[src/rtl/fallback_queue_cfg_ctrl_pkg.sv]
// Shared types and helpers for the fallback-queue configuration controller.
// Holds the update FSM states, the metadata word and the setting legality check.
package fallback_queue_cfg_ctrl_pkg;

  localparam int DEFAULT_MAX_FALLBACK_QUEUES = 1024;

  typedef enum logic [1:0] {
    IDLE  = 2'd0,
    DRAIN = 2'd1,
    APPLY = 2'd2
  } fallback_cfg_state_t;

  typedef struct packed {
    logic [15:0] flow_id;
    logic [11:0] queue_id;
    logic        matched;
    logic [2:0]  prio;
  } metadata_t;

  // Zero means "drop unmatched"; otherwise a power of two no larger than max_nb.
  function automatic logic nb_is_legal(input logic [31:0] nb, input logic [31:0] max_nb);
    return (nb == 32'd0) || (((nb & (nb - 32'd1)) == 32'd0) && (nb <= max_nb));
  endfunction

endpackage

[src/rtl/fallback_queue_cfg_ctrl_if.sv]
// Metadata stream (in and out) plus the config write channel of the controller.
// master = the side that feeds metadata and issues writes; slave = the controller.
interface fallback_queue_cfg_ctrl_if;

  fallback_queue_cfg_ctrl_pkg::metadata_t in_meta_data;
  logic                                   in_meta_valid;
  logic                                   in_meta_ready;
  fallback_queue_cfg_ctrl_pkg::metadata_t out_meta_data;
  logic                                   out_meta_valid;
  logic                                   out_meta_ready;
  logic                                   cfg_wr_valid;
  logic [31:0]                            cfg_wr_data;
  logic                                   cfg_wr_ready;

  modport master (
    output in_meta_data, in_meta_valid, out_meta_ready, cfg_wr_valid, cfg_wr_data,
    input  in_meta_ready, out_meta_data, out_meta_valid, cfg_wr_ready
  );

  modport slave (
    input  in_meta_data, in_meta_valid, out_meta_ready, cfg_wr_valid, cfg_wr_data,
    output in_meta_ready, out_meta_data, out_meta_valid, cfg_wr_ready
  );

endinterface

[src/rtl/fallback_queue_cfg_ctrl_inflight_counter.sv]
// Saturating up/down count of packets handed to the flow director but not yet retired.
// A retire pulse at zero leaves the count at zero and raises a sticky underflow flag.
module inflight_counter #(
  parameter int W = 16
) (
  input  logic         clk,
  input  logic         rst,
  input  logic         inc,
  input  logic         dec,
  output logic [W-1:0] count,
  output logic         underflow
);

  logic [W-1:0] count_q, count_d;
  logic         underflow_q, underflow_d;

  always_comb begin
    count_d     = count_q;
    underflow_d = underflow_q;
    if (inc && !dec) begin
      if (count_q != '1) count_d = count_q + W'(1);
    end else if (dec && !inc) begin
      if (count_q == '0) underflow_d = 1'b1;
      else               count_d = count_q - W'(1);
    end
  end

  always_ff @(posedge clk or posedge rst) begin
    if (rst) begin
      count_q     <= '0;
      underflow_q <= 1'b0;
    end else begin
      count_q     <= count_d;
      underflow_q <= underflow_d;
    end
  end

  assign count     = count_q;
  assign underflow = underflow_q;

endmodule

[src/rtl/fallback_queue_cfg_ctrl.sv]
// Owns nb_fallback_queues: a legal write closes the metadata gate, drains in-flight
// packets (or times out), applies the new value in one APPLY cycle, then reopens.
module fallback_queue_cfg_ctrl
  import fallback_queue_cfg_ctrl_pkg::*;
#(
  parameter int MAX_FALLBACK_QUEUES = DEFAULT_MAX_FALLBACK_QUEUES,
  parameter int INFLIGHT_W          = 16,
  parameter int DRAIN_TIMEOUT       = 4096,
  parameter int RESET_NB_FALLBACK   = 0
) (
  input  logic                          clk,
  input  logic                          rst,
  fallback_queue_cfg_ctrl_if.slave      bus,
  input  logic                          pkt_done,
  output logic [31:0]                   nb_fallback_queues,
  output logic                          cfg_done,
  output logic                          cfg_err,
  output logic                          cfg_timeout,
  output logic                          inflight_underflow
);

  localparam int TIMER_W = $clog2(DRAIN_TIMEOUT + 1);

  fallback_cfg_state_t   state_q, state_d;
  logic [31:0]           pending_q, pending_d;
  logic [31:0]           nb_q, nb_d;
  logic [TIMER_W-1:0]    timer_q, timer_d;
  logic                  cfg_err_q, cfg_err_d;
  logic                  cfg_timeout_q, cfg_timeout_d;
  logic                  gate_open;
  logic                  meta_hs;
  logic                  cfg_accept;
  logic                  req_legal;
  logic [INFLIGHT_W-1:0] inflight;

  inflight_counter #(.W(INFLIGHT_W)) u_inflight (
    .clk       (clk),
    .rst       (rst),
    .inc       (meta_hs),
    .dec       (pkt_done),
    .count     (inflight),
    .underflow (inflight_underflow)
  );

  always_ff @(posedge clk or posedge rst) begin
    if (rst) begin
      state_q       <= IDLE;
      pending_q     <= '0;
      nb_q          <= 32'(RESET_NB_FALLBACK);
      timer_q       <= '0;
      cfg_err_q     <= 1'b0;
      cfg_timeout_q <= 1'b0;
    end else begin
      state_q       <= state_d;
      pending_q     <= pending_d;
      nb_q          <= nb_d;
      timer_q       <= timer_d;
      cfg_err_q     <= cfg_err_d;
      cfg_timeout_q <= cfg_timeout_d;
    end
  end

  // A stuck in-flight packet must not hold the update off forever, hence the timer.
  always_comb begin
    state_d       = state_q;
    pending_d     = pending_q;
    nb_d          = nb_q;
    timer_d       = timer_q;
    cfg_err_d     = 1'b0;
    cfg_timeout_d = 1'b0;
    unique case (state_q)
      IDLE: begin
        if (cfg_accept) begin
          if (req_legal) begin
            state_d   = DRAIN;
            pending_d = bus.cfg_wr_data;
            timer_d   = '0;
          end else begin
            cfg_err_d = 1'b1;
          end
        end
      end
      DRAIN: begin
        timer_d = timer_q + TIMER_W'(1);
        if (inflight == '0) begin
          state_d = APPLY;
        end else if (timer_q == TIMER_W'(DRAIN_TIMEOUT - 1)) begin
          state_d       = APPLY;
          cfg_timeout_d = 1'b1;
        end
      end
      APPLY: begin
        nb_d    = pending_q;
        state_d = IDLE;
      end
      default: state_d = IDLE;
    endcase
  end

  always_comb begin
    gate_open          = (state_q == IDLE);
    bus.out_meta_data  = bus.in_meta_data;
    bus.out_meta_valid = gate_open & bus.in_meta_valid;
    bus.in_meta_ready  = gate_open & bus.out_meta_ready;
    bus.cfg_wr_ready   = gate_open & !(bus.in_meta_valid & !bus.out_meta_ready);
    cfg_done           = (state_q == APPLY);
  end

  assign meta_hs            = bus.out_meta_valid & bus.out_meta_ready;
  assign cfg_accept         = bus.cfg_wr_valid & bus.cfg_wr_ready;
  assign req_legal          = nb_is_legal(bus.cfg_wr_data, 32'(MAX_FALLBACK_QUEUES));
  assign nb_fallback_queues = nb_q;
  assign cfg_err            = cfg_err_q;
  assign cfg_timeout        = cfg_timeout_q;

endmodule

[src/flat_wrapper.sv]
// flat-port wrapper written by rule: the top's interface ports become plain ports
module fallback_queue_cfg_ctrl_flat import fallback_queue_cfg_ctrl_pkg::*;
#(
  parameter int MAX_FALLBACK_QUEUES = DEFAULT_MAX_FALLBACK_QUEUES,
  parameter int INFLIGHT_W          = 16,
  parameter int DRAIN_TIMEOUT       = 4096,
  parameter int RESET_NB_FALLBACK   = 0
)
  (clk, rst, pkt_done, nb_fallback_queues, cfg_done, cfg_err, cfg_timeout, inflight_underflow, bus_in_meta_data, bus_in_meta_valid, bus_out_meta_ready, bus_cfg_wr_valid, bus_cfg_wr_data, bus_in_meta_ready, bus_out_meta_data, bus_out_meta_valid, bus_cfg_wr_ready);
  fallback_queue_cfg_ctrl_if bus_i ();
  input  logic clk;
  input  logic rst;
  input  logic pkt_done;
  output logic [31:0] nb_fallback_queues;
  output logic cfg_done;
  output logic cfg_err;
  output logic cfg_timeout;
  output logic inflight_underflow;
  input wire logic [$bits(bus_i.in_meta_data)-1:0] bus_in_meta_data;
  input wire logic [$bits(bus_i.in_meta_valid)-1:0] bus_in_meta_valid;
  input wire logic [$bits(bus_i.out_meta_ready)-1:0] bus_out_meta_ready;
  input wire logic [$bits(bus_i.cfg_wr_valid)-1:0] bus_cfg_wr_valid;
  input wire logic [$bits(bus_i.cfg_wr_data)-1:0] bus_cfg_wr_data;
  output wire logic [$bits(bus_i.in_meta_ready)-1:0] bus_in_meta_ready;
  output wire logic [$bits(bus_i.out_meta_data)-1:0] bus_out_meta_data;
  output wire logic [$bits(bus_i.out_meta_valid)-1:0] bus_out_meta_valid;
  output wire logic [$bits(bus_i.cfg_wr_ready)-1:0] bus_cfg_wr_ready;
  assign bus_i.in_meta_data = bus_in_meta_data;
  assign bus_i.in_meta_valid = bus_in_meta_valid;
  assign bus_i.out_meta_ready = bus_out_meta_ready;
  assign bus_i.cfg_wr_valid = bus_cfg_wr_valid;
  assign bus_i.cfg_wr_data = bus_cfg_wr_data;
  assign bus_in_meta_ready = bus_i.in_meta_ready;
  assign bus_out_meta_data = bus_i.out_meta_data;
  assign bus_out_meta_valid = bus_i.out_meta_valid;
  assign bus_cfg_wr_ready = bus_i.cfg_wr_ready;
  fallback_queue_cfg_ctrl #(.MAX_FALLBACK_QUEUES(MAX_FALLBACK_QUEUES), .INFLIGHT_W(INFLIGHT_W), .DRAIN_TIMEOUT(DRAIN_TIMEOUT), .RESET_NB_FALLBACK(RESET_NB_FALLBACK)) u_core (.clk(clk), .rst(rst), .bus(bus_i), .pkt_done(pkt_done), .nb_fallback_queues(nb_fallback_queues), .cfg_done(cfg_done), .cfg_err(cfg_err), .cfg_timeout(cfg_timeout), .inflight_underflow(inflight_underflow));
endmodule
[config.mk]
export PLATFORM = asap7
export DESIGN_NAME = fallback_queue_cfg_ctrl_flat
export DESIGN_NICKNAME = d
export VERILOG_FILES = /design/src/rtl/fallback_queue_cfg_ctrl_pkg.sv /design/src/rtl/fallback_queue_cfg_ctrl_if.sv /design/src/rtl/fallback_queue_cfg_ctrl_inflight_counter.sv /design/src/rtl/fallback_queue_cfg_ctrl.sv /design/src/flat_wrapper.sv
export SDC_FILE = /design/constraint.sdc
export NUM_CORES = 1
export LEC_CHECK = 0
export ABC_AREA = 1
export BUFFER_PORTS_ARGS = -buffer_cell BUFx2_ASAP7_75t_R
export CAP_MARGIN = 15
export CELL_PAD_IN_SITES_DETAIL_PLACEMENT = 1
export CELL_PAD_IN_SITES_GLOBAL_PLACEMENT = 1
export CORE_ASPECT_RATIO = 1.2
export CORE_MARGIN = 2
export CORE_UTILIZATION = 30
export CORNER = BC
export DETAILED_ROUTE_END_ITERATION = 6
export GPL_TIMING_DRIVEN = 0
export PLACE_DENSITY = 0.6
export SETUP_SLACK_MARGIN = 50.0
export SLEW_MARGIN = 20
export SYNTH_ARGS = -nofsm -noshare
export SYNTH_HDL_FRONTEND = slang
export SYNTH_SLANG_ARGS = --single-unit
[constraint.sdc]
# times in ps, capacitances in fF
create_clock -name clk -period 300 [get_ports clk]
set_input_delay 30 -clock clk [delete_from_list [all_inputs] [get_ports clk]]
set_output_delay 30 -clock clk [all_outputs]
set_load 10 [all_outputs]
# Yosys cells after proc, flatten, opt, wreduce, memory -nomap -nowiden
# Index checks and enable logic that the tools add are counted.
# totals
out_inout_bits	71
rom_bits	0
wordCells	67
ram_bits	0
inputBits	70
mem_count	0
register_bits	98
latch_bits	0
# op_classes
n_bitwise	8
reduce_logical	19
n_mul	0
shifts	0
div	0
eq_ne	9
magnitude_cmp	1
addsub	4
mux	18
# ops
op	n
$logic_not A32 Y1	2
$mux W16	4
$and A32 B32 Y32	1
$le A32 B11 Y1 const B	1
$sub A32 B1 Y32 const B	1
$mux W13	2
$pmux W13 S2	1
$add A16 B1 Y16 const B	1
$logic_not A16 Y1	1
$ne A16 B16 Y1 const B	1
$sub A16 B1 Y16 const B	1
$reduce_and A3 Y1	5
$add A13 B1 Y13 const B	1
$eq A13 B12 Y1 const B	1
$mux W2	4
$and A1 B1 Y1	6
$mux W1	6
$ne A2 B2 Y1 const B	3
$logic_not A1 Y1	4
$pmux W2 S2	1
$reduce_bool A2 Y1	2
$logic_and A1 B1 Y1	3
$ne A3 B1 Y1 const B	1
$eq A2 B1 Y1 const B	1
5 further kinds	5

# Longest topological paths before layout
# Gate-level depths: netlist of run 1.
# logic_depth
word_depth	8
depth_mapped	12
depth_no_buf	12

# Hierarchy
# From an unflattened synthesis of run 1, not the netlist that was laid out.
# unflattened
cells_unflattened	670
hier_area_um2	93.910
# modules_own_cells
module	area_each_um2	cells_each	n_inst	seq_area_each_um2
fallback_queue_cfg_ctrl	64.706	445	1	30.705
inflight_counter	29.204	225	1	6.444

# Worst setup path after synthesis of run 1
# OpenSTA, ideal clock, no wires.
# synth_timing
path_kind	register to register
startpoint	register u_core.state_q[0]
endpoint	register u_core.u_inflight.count_q[7], in the netlist u_core.u_inflight.count[7]
path_stages_with_launch	12
path_buffers	0
t_required_ps	285.2
arrival_time_ps	263.5
setup_time_ps	14.8
setup_slack_ps	21.7
period_less_slack_ps	278.3
cell_sequence	DFFASRHQNx1 NAND2x2 NOR2x1 NAND2x1 OAI21x1 NAND2x1 NAND2x1 OAI21x1 OAI21x1 AND2x2 XOR2x2 AO21x1
# synth_via
elab_chain_len	7
elab_cells_between_ends	11
cone_classes	eq/ne (2); mux (1); bitwise (2); reduce/logical (6)
# synth_rtl
item	line_no	rtl
from (decl)	fallback_queue_cfg_ctrl.sv:24	fallback_cfg_state_t state_q, state_d;
from (signal assigned)	fallback_queue_cfg_ctrl.sv:54	state_q <= state_d;
$logic_not A2 Y1 *	fallback_queue_cfg_ctrl.sv:101	gate_open = (state_q == IDLE);
$and A1 B1 Y1 *	fallback_queue_cfg_ctrl.sv:103	bus.out_meta_valid = gate_open & bus.in_meta_valid;
$and A1 B1 Y1 *	fallback_queue_cfg_ctrl.sv:109	assign meta_hs = bus.out_meta_valid & bus.out_meta_ready;
$logic_not A1 Y1	fallback_queue_cfg_ctrl_inflight_counter.sv:22	end else if (dec && !inc) begin
$logic_and A1 B1 Y1	fallback_queue_cfg_ctrl_inflight_counter.sv:22	
$reduce_bool A2 Y1 (no source line)	--	
$reduce_and A3 Y1 (no source line)	--	
to (signal assigned)	fallback_queue_cfg_ctrl_inflight_counter.sv:33	count_q <= count_d;
to (decl)	fallback_queue_cfg_ctrl_inflight_counter.sv:14	logic [W-1:0] count_q, count_d;
# Every way passes the cells marked *; elsewhere a longest branch is shown, timed or not.
# A chain may end at the register's enable or synchronous reset.

# Final worst setup path of run 1
# layout_timing
startpoint	register u_core.state_q[1]
endpoint	register u_core.u_inflight.count_q[13], in the netlist u_core.u_inflight.count[13]
# The elaborated chain is that of the path after synthesis.

==> results of run 1 <==
==> cell type report <==
| type | instances | area [um2] | area share, % |
|---|---|---|---|
| tie | 98 | 4.29 | 4.07 |
| clock buffer | 12 | 1.62 | 1.54 |
| inverter | 88 | 4.04 | 3.84 |
| tap | 132 | 3.85 | 3.66 |
| sequential | 98 | 37.1 | 35.3 |
| clock inverter | 3 | 0.729 | 0.692 |
| buffer | 46 | 3.50 | 3.32 |
| timing repair buffer | 161 | 13.1 | 12.5 |
| multi-input combinational | 349 | 37.0 | 35.1 |
==> sequential cells by signal (all words and copies together), names as in the netlist <==
register,cells
u_core.cfg_err,1
u_core.cfg_timeout,1
u_core.nb_fallback_queues,32
u_core.pending_q,32
u_core.state_q,2
u_core.timer_q,13
u_core.u_inflight.count,16
u_core.u_inflight.underflow,1
==> cells by family after synthesis <==
kind of cell / share of synthesized area, %
buffers and inverters: 9.09
AO/OA/AOI/OAI: 18.1
adder cells (fa/ha/maj): 0.252
AND/OR/NAND/NOR: 21.0
other: 0.0540
flip-flops: 45.9
XOR/XNOR: 5.64
==> Yosys cell counts <==
library cell / count
DFFASRHQNx1: 98
INVx1: 84
NOR2x1: 72
AO21x1: 64
BUFx2: 44
NAND2x1: 38
AOI21x1: 28
XOR2x2: 19
OA21x2: 18
OAI21x1: 17
AND3x1: 15
AND2x2: 11
OR4x1: 9
AO21x2: 7
NAND3x1: 7
AND4x1: 6
OR2x2: 6
NAND2x2: 5
XNOR2x2: 4
XOR2x1: 4
INVx2: 3
OAI22x1: 3
AO22x1: 2
NOR2x2: 2
OR5x1: 2
AND5x1: 1
AO32x1: 1
AOI211x1: 1
AOI22x1: 1
BUFx3: 1
BUFx6f: 1
FAx1: 1
INVx3: 1
NOR3x1: 1
NOR3x2: 1
OA211x2: 1
OR3x1: 1
TIEHIx1: 1
XNOR2x1: 1
==> worst max-delay path: cells and delay by family, from the launching register on <==
family,cells,cell delay [ps]
AOI/OAI and AO/OA,4,53
DFF,1,55
and+or+nand+nor,4,65
buffers and inverters,1,18
xor gates and xnor gates,2,56
==> metrics by stage <==
stage / instances / hold WS [ps]
detailed placement: 921 / 38.7
global placement: 919 / 38.4
finish: 987 / 5.28
floorplan: 679 / 34.9
CTS: 975 / 2.95
global route: 987 / 1.77
==> repair_timing <==
| action | CTS | global route |
|---|---|---|
| setup buffers | 26 | 12 |
| hold endpoints to repair | 35 | 0 |
| resized for setup | 11 | 9 |
| hold buffers | 13 | 0 |
| endpoints found under the setup margin | 22 | 20 |
| pin swaps | 23 | 15 |
==> worst min path at each step <==
stage / start / endpoint / slack (ps) / cells after the start
3_3_place_gp: u_core.pending_q[17] / u_core.pending_q[17] / 38 / 1
6_report: bus_cfg_wr_data[2] / u_core.pending_q[2] / 5 / 3
2_1_floorplan: bus_cfg_wr_data[0] / u_core.pending_q[0] / 35 / 1
4_1_cts: bus_cfg_wr_data[2] / u_core.pending_q[2] / 3 / 3
3_5_place_dp: u_core.pending_q[19] / u_core.pending_q[19] / 39 / 1
5_1_grt: bus_cfg_wr_data[2] / u_core.pending_q[2] / 2 / 3
==> routing by layer <==
metal | share of wire, % | vias up | track usage [%]
M7 | 0 | - | 0
M6 | 0 | 0 | 0
M5 | 5.3 | 0 | 2.31
M4 | 7.1 | 89 | 2.36
M3 | 51 | 241 | 12.8
M2 | 36 | 3280 | 11.5
M1 | - | 2256 | -
==> power groups by stage <==
stage / clock, W / sequential (W) / combinational (W)
floorplan: 0 / 0.000762 / 0.00119
global placement: 0 / 0.000778 / 0.00138
detailed placement: 0 / 0.000775 / 0.00140
CTS: 0.000332 / 0.000754 / 0.00150
global route: 0.000348 / 0.000763 / 0.00159
finish: 0.000326 / 0.000752 / 0.00153
==> impl_metrics.toml, run 1 <==
[status]
status = "finished, final reports clean"

[critical_path]
rrSetupSlack_ps = 35
r2r_start = "u_core.state_q[1]"
worstPathArrival_ps = 302
worstSetupEndpointType = "flip-flop"
r2r-end = "u_core.u_inflight.count[13]"
critPathKind = "reg -> reg"
startpoint_type = "flip-flop"
path_cells = "NAND2x2, NOR3x2, NAND2x2, BUFx6f, XOR2x2, NOR2x2, AO21x1, AO21x1, AOI21x1, XNOR2x2, AOI21x1"
slowest_delay_ps = 55
setup.worst_path.start = "u_core.state_q[1]"
cp_slowest_cell = "DFFASRHQNx1"
worstPathMaxFanout = 5
crit_required_ps = 337
worstSetupEndpoint = "u_core.u_inflight.count[13]"
ff2ff_path_depth = 11

[sta]
rsz0062_at_grt = "true"
period_share_pct = 88.2
timing.final.ws_setup_ps = 35.3
max_freq_ghz = 3.78
hold_viol_final = 0
finalSetupTns_ps = 0
period_minus_slack_ps = 265
skew_ps = 4.84
drv_slew = 0
finalSetupViolCount = 0
maxSlewHeadroom_pct = 79.2
worst_pin_slew_ps = 66.4

[power_and_ir_drop]
vdd_drop_max_v = 0.00619
p_leak_nw = 54.5
seqPwrFrac_pct = 28.8
p_total_w = 0.00261
intPower_w = 0.00142
power.switching_w = 0.00119
power_frac_clock_pct = 12.5
pwr-share-comb_pct = 58.6
p_per_area_nw_per_um2 = 24800
switching_share_pct = 45.5

[placement]
place_area_um2 = 97.6
hpwl_um = 1620
pre_cts_ws_ps = -9.19
portBuffers = 108
gp_congestion = 0.556

[clock_tree]
cts_buffers = 9
clk_pin_slew_ps = 23
cts.path.max_buffers = 2
cts_tree = "done"
h-tree-depth = 3
clockRootBuffer = "BUFx4"
clk_latency_ps = 52
cts_sinks = 98

[synth]
yosysTopAreaCellShare_pct = 45.9
syn_inst = 582
yosys.area.top_type = "DFFASRHQNx1"
ys_seq_area_share_pct = 45.9
yosysWarningCount = 1
syn-cell-area_um2 = 81.0
syn_avg_cell_area_um2 = 0.139
synth_cell_type_count = 39
synth.area.top_cells = "DFFASRHQNx1 (46%), NOR2x1 (7.8%), AO21x1 (6.9%), INVx1 (4.5%), NAND2x1 (4.1%)"
ys_ff_latch = 98

[die]
coreArea_um2 = 266
die_h_um = 22.0
dieArea_um2 = 418
pin_count = 141
start_util_pct = 30.5
rows = 66
die_w_um = 19.0

[cells_and_area]
final_common_cell = "BUFx2"
synthToLayoutAreaGrowth_pct = 30.1
postLayoutCellArea_um2 = 105
fin_util_pct = 39.6
final_cell_mix = "BUFx2 (163), DFFASRHQNx1 (98), TIEHIx1 (98)"
fillers = 1668
final_nets = 922
layout-drive-gt1-share_pct = 36.3
diodes = 0

[global_routing]
grt_pass1_wl_um = 3190
gr-total-overflow = 0
first_global_vias = 5948
globalRouteTotalUtil_pct = 5.97
grt_max_degree = 40

[worst_hold_path]
min-delay-path-class = "in -> reg"

[drt]
firstDrtPassIters = 2
viasPerCell = 5.94
m2_length_um = 742
routed-wl-m4_um = 146
drc = 0
detail-route-antenna-nets = 0
wire_per_inst_um = 2.08
vias = 5866
drt_wl_total_um = 2050
m3_wirelength_um = 1060
drt-initial-drc-count = 144

[flow_run]
maxCapViolCount = 0
(Power assumes the default switching activity.)
==> inputs of run 2 (changes only) <==
==> constraint.sdc (replaced) <==
# times in ps, capacitances in fF
create_clock -name clk -period 335 [get_ports clk]
set_input_delay 33.5 -clock clk [delete_from_list [all_inputs] [get_ports clk]]
set_output_delay 33.5 -clock clk [all_outputs]
set_load 10 [all_outputs]
==> run 2 against run 1 <==
Effect of this change: via count decreased by 3.1%; fmax decreased by 3.2%; clock skew decreased by 0.81 ps; largest power group unchanged; critical endpoint unchanged.
==> impl_metrics.toml, run 2 (synthesis results as in run 1) <==
[global_routing]
grt_pass1_wl_um = 3120
first_global_vias = 5779
gr-total-overflow = 0
globalRouteTotalUtil_pct = 5.85
grt_max_degree = 47

[drt]
drt-initial-drc-count = 88
viasPerCell = 5.94
drc = 0
vias = 5687
detail-route-antenna-nets = 0
top_layer = "M5"
routed-wl-m4_um = 137
drt_wl_total_um = 1990
m2_length_um = 722
wire_per_inst_um = 2.08
firstDrtPassIters = 2
m3_wirelength_um = 1010

[critical_path]
slowest_delay_ps = 54
r2r_start = "u_core.state_q[1]"
cp_slowest_cell = "DFFASRHQNx1"
worstPathArrival_ps = 312
path_buf_inv = 1
startpoint_type = "flip-flop"
worstPathMaxFanout = 6
rrSetupSlack_ps = 61
r2r-end = "u_core.u_inflight.count[13]"
path_delay_family = "simple AND/OR/NAND/NOR gates"
critPathKind = "reg -> reg"
path_cells = "NAND2x2, NOR3x2, BUFx6f, NAND3x1, NAND2x1, NAND2x1, NOR2x1, OAI21x1, NOR2x1, AOI21x1, XNOR2x2, AOI21x1"
crit_required_ps = 373
worstSetupEndpointType = "flip-flop"
ff2ff_path_depth = 12

[cells_and_area]
multi_input_area_um2 = 36.4
regArea_um2 = 37.1
synthToLayoutAreaGrowth_pct = 25.5
layout-drive-gt1-share_pct = 32.8
fillers = 1638
final_nets = 891
final_common_cell = "BUFx2"
fin_util_pct = 38.3
diodes = 0
final_cell_mix = "BUFx2 (165), DFFASRHQNx1 (98), TIEHIx1 (98)"

[clock_tree]
clk_pin_slew_ps = 24
clockRootBuffer = "BUFx4"
cts_sinks = 98
post_cts_resized = 0
h-tree-depth = 3
clk_latency_ps = 52
cts.path.max_buffers = 2
cts_tree = "done"
cts_buffers = 9

[sta]
worst_pin_slew_ps = 67.4
hold_viol_final = 0
timing.final.ws_setup_ps = 61.5
rsz0062_at_grt = "false"
maxSlewHeadroom_pct = 78.9
drv_slew = 0
whs_ps = 7.55
max_freq_ghz = 3.66
period_minus_slack_ps = 274
finalSetupTns_ps = 0
period_share_pct = 81.6
skew_ps = 4.04
finalSetupViolCount = 0

[die]
coreArea_um2 = 266
die_h_um = 22.0
pin_count = 141
start_util_pct = 30.5
rows = 66
dieArea_um2 = 418
die_w_um = 19.0

[worst_hold_path]
worstHoldStart = "bus_cfg_wr_data[2]"
hold_depth = 3
min-delay-path-class = "in -> reg"
min_to = "u_core.pending_q[2]"

[placement]
hpwl_um = 1640
portBuffers = 108
pre_cts_ws_ps = 28.1
gp_congestion = 0.560

[power_and_ir_drop]
p_total_w = 0.00222
seqPwrFrac_pct = 30.5
power.switching_w = 0.00104
p_leak_nw = 50.5
intPower_w = 0.00118
power_frac_clock_pct = 12.9
vdd_drop_max_v = 0.00494
p_per_area_nw_per_um2 = 21900
switching_share_pct = 46.8
pwr-share-comb_pct = 56.6

[status]
status = "finished, final reports clean"

[flow_run]
maxCapViolCount = 0
run 2: worst max-delay path by stage:
stage	from	to	slack, ps	depth (start not counted)
4_1_cts	u_core.state_q[0]	u_core.u_inflight.count[13]	61	12
6_report	u_core.state_q[1]	u_core.u_inflight.count[13]	61	12
2_1_floorplan	u_core.state_q[0]	u_core.u_inflight.count[7]	57	11
3_3_place_gp	u_core.state_q[0]	u_core.u_inflight.count[13]	29	11
3_5_place_dp	u_core.state_q[0]	u_core.u_inflight.count[13]	28	11
5_1_grt	u_core.state_q[0]	u_core.u_inflight.count[13]	51	12
run 2: repair_timing:
| item | in CTS | in global routing |
|---|---|---|
| hold buffers | 12 | 1 |
| hold endpoints to repair | 34 | 2 |
| endpoints found under the setup margin | 13 | 1 |
| pin swaps | 1 | 2 |
| setup buffers | 6 | 1 |
run 2: area by class of cell:
type / instances / share of cell area, %
timing repair buffer: 130 / 10.0
inverter: 88 / 3.89
buffer: 46 / 3.39
tap: 132 / 3.79
multi-input combinational: 349 / 35.8
clock buffer: 11 / 1.36
tie: 98 / 4.22
clock inverter: 5 / 0.933
sequential: 98 / 36.6
run 2: layer usage:
metal | GRT usage [%] | up-vias
M7 | 0 | -
M5 | 2.64 | 0
M3 | 12.4 | 244
M2 | 11.5 | 3157
M1 | - | 2199
M4 | 1.93 | 87
M6 | 0 | 0
run 2: per-stage QoR:
stage,cells,cell area [um2]
after global placement,919,96.9
after detailed placement,921,97.6
final,957,102
after floorplan,679,85.2
after CTS,955,101
after global routing,957,102
run 2: power by group through the flow:
stage	combinational, W	sequential [W]	clock (W)
4_1_cts	0.00127	0.000679	0.000292
5_1_grt	0.00132	0.000688	0.000304
6_report	0.00126	0.000678	0.000288
2_1_floorplan	0.00106	0.000682	0
3_5_place_dp	0.00125	0.000693	0
3_3_place_gp	0.00124	0.000697	0
run 2: worst min-delay path, cell delays in order:
cell	delay, ps
BUFx2	11
BUFx2	13
OA21x2	16
==> inputs of run 3 (changes only) <==
--- a/config.mk
+++ b/config.mk
@@ -16,7 +16,7 @@
 export CORNER = BC
 export DETAILED_ROUTE_END_ITERATION = 6
 export GPL_TIMING_DRIVEN = 0
-export PLACE_DENSITY = 0.6
+export PLACE_DENSITY = 0.62
 export SETUP_SLACK_MARGIN = 50.0
 export SLEW_MARGIN = 20
 export SYNTH_ARGS = -nofsm -noshare
==> constraint.sdc (replaced) <==
# times in ps, capacitances in fF
create_clock -name clk -period 250 [get_ports clk]
set_input_delay 25 -clock clk [delete_from_list [all_inputs] [get_ports clk]]
set_output_delay 25 -clock clk [all_outputs]
set_load 10 [all_outputs]
==> run 3 against run 2 <==
Effect of this change: total power rose by 41%; global-route usage fell by 0.14 points; sequential share of layout area fell by 2.6 points; worst setup slack got worse by 76 ps; first-iteration DRC count rose by 63%; critical endpoint unchanged; the run now ends with negative setup slack unresolved.
==> impl_metrics.toml, run 3 (synthesis results as in run 1) <==
[critical_path]
worstSetupEndpointType = "flip-flop"
startpoint_type = "flip-flop"
worstPathArrival_ps = 304
crit_required_ps = 289
critPathKind = "reg -> reg"
worstPathMaxFanout = 6

[clock_tree]
clockRootBuffer = "BUFx4"
cts.path.max_buffers = 2
cts_tree = "done"
clk_latency_ps = 53
cts_sinks = 98
clk_pin_slew_ps = 25
cts_buffers = 9
h-tree-depth = 3

[die]
coreArea_um2 = 266
die_w_um = 19.0
dieArea_um2 = 418
start_util_pct = 30.5
die_h_um = 22.0
pin_count = 141
rows = 66

[power_and_ir_drop]
p_leak_nw = 60.4
p_total_w = 0.00314
vdd_drop_max_v = 0.00800
p_per_area_nw_per_um2 = 28700

[global_routing]
first_global_vias = 5757
globalRouteTotalUtil_pct = 5.71
grt_pass1_wl_um = 3050
gr-total-overflow = 0
grt_max_degree = 51

[cells_and_area]
final_cell_mix = "BUFx2 (161), DFFASRHQNx1 (98), TIEHIx1 (98)"
diodes = 0
layout-drive-gt1-share_pct = 38.8
synthToLayoutAreaGrowth_pct = 35.0
final_common_cell = "BUFx2"
final_nets = 945

[sta]
finalSetupViolCount = 11
rsz0062_at_grt = "true"
hold_viol_final = 0
worst_pin_slew_ps = 61.3
maxSlewHeadroom_pct = 80.8
skew_ps = 4.71
max_freq_ghz = 3.78
period_share_pct = 106
timing.final.ws_setup_ps = -14.8
period_minus_slack_ps = 265
drv_slew = 0

[drt]
vias = 5817
firstDrtPassIters = 3
drt_wl_total_um = 1970
viasPerCell = 5.75
drt-initial-drc-count = 143
wire_per_inst_um = 1.95
detail-route-antenna-nets = 0
drc = 0

[placement]
pre_cts_ws_ps = -57.4
portBuffers = 108
gp_congestion = 0.530
hpwl_um = 1520

[flow_run]
maxCapViolCount = 0

[status]
violations = "negative setup slack"
status = "finished with violations"

[worst_hold_path]
min-delay-path-class = "in -> reg"
[run 3: changes by cell type in the layout (fill, tap and decap cells not counted), sizes merged]
cell | before | now
BUF | 187 | 239
CKINVDC | 2 | 4
[run 3: what timing repair did]
action,in CTS,in global routing
gates cloned,4,0
setup endpoints to repair,72,55
resized for setup,38,16
setup buffers,33,17
pin swaps,24,19
endpoints found under the hold margin,31,0
hold buffers,20,0
[run 3: through the flow]
step	std cells	hold slack [ps]	instance area, um2	utilization [%]	TNS (ps)
floorplan	679	29.9	85.9	-	-222
finish	1011	3.06	109	41.1	-94.3
global route	1011	0.692	109	41.1	-200
global placement	919	38.3	97.6	36.8	-853
CTS	994	0.700	107	40.3	-113
detailed placement	921	38.2	98.3	37.0	-863
[run 3: critical path, stage by stage, from the launching register on]
cell,delay [ps]
DFFASRHQNx1,45
BUFx6f,17
NAND2x2,14
NOR3x2,16
NAND2x2,20
XNOR2x2,32
NAND2x2,10
NOR2x1,12
OAI21x1,19
NOR2x1,16
AOI21x1,13
XNOR2x2,26
AOI21x1,8
[run 3: per-layer routing]
layer	GRT usage (%)	routed length, um
M2	11.6	746
M3	11.6	970
M4	2.04	122
M5	2.71	127
M6	0	0
M7	0	0
[run 3: layout make-up]
type	count	area, um2
fillers	1682	156
multi-input cells	349	37.3
flip-flops and latches	98	37.1
repair buffers	184	15.9
tie cells	98	4.29
plain buffers	46	4.11
inverters	88	4.08
well taps	132	3.85
clock inverters	7	1.68
clock buffers	9	0.919
[run 3: path summary, 6_finish.rpt]
check | slack (ps) | depth (start not counted) | start | end
setup / recovery | -15 | 12 | u_core.state_q[0] | u_core.u_inflight.count[13]
hold / removal | 3 | 3 | bus_cfg_wr_data[7] | u_core.pending_q[7]
setup reg to reg | -15 | 12 | u_core.state_q[0] | u_core.u_inflight.count[13]
hold reg to reg | 38 | 1 | u_core.pending_q[16] | u_core.pending_q[16]
max in group asynchronous | 183 | 5 | rst | u_core.timer_q[5]
min in group asynchronous | 4 | 4 | rst | u_core.pending_q[1]
[run 3: report_power, final]
part | total (W) | internal, W | leakage, nW | switching [W]
sequential | 0.000903 | 0.000776 | 11.6 | 0.000127
clock | 0.000375 | 0.000121 | 1.47 | 0.000255
combinational | 0.00186 | 0.000775 | 47.3 | 0.00108
total | 0.00314 | 0.00167 | 60.4 | 0.00146
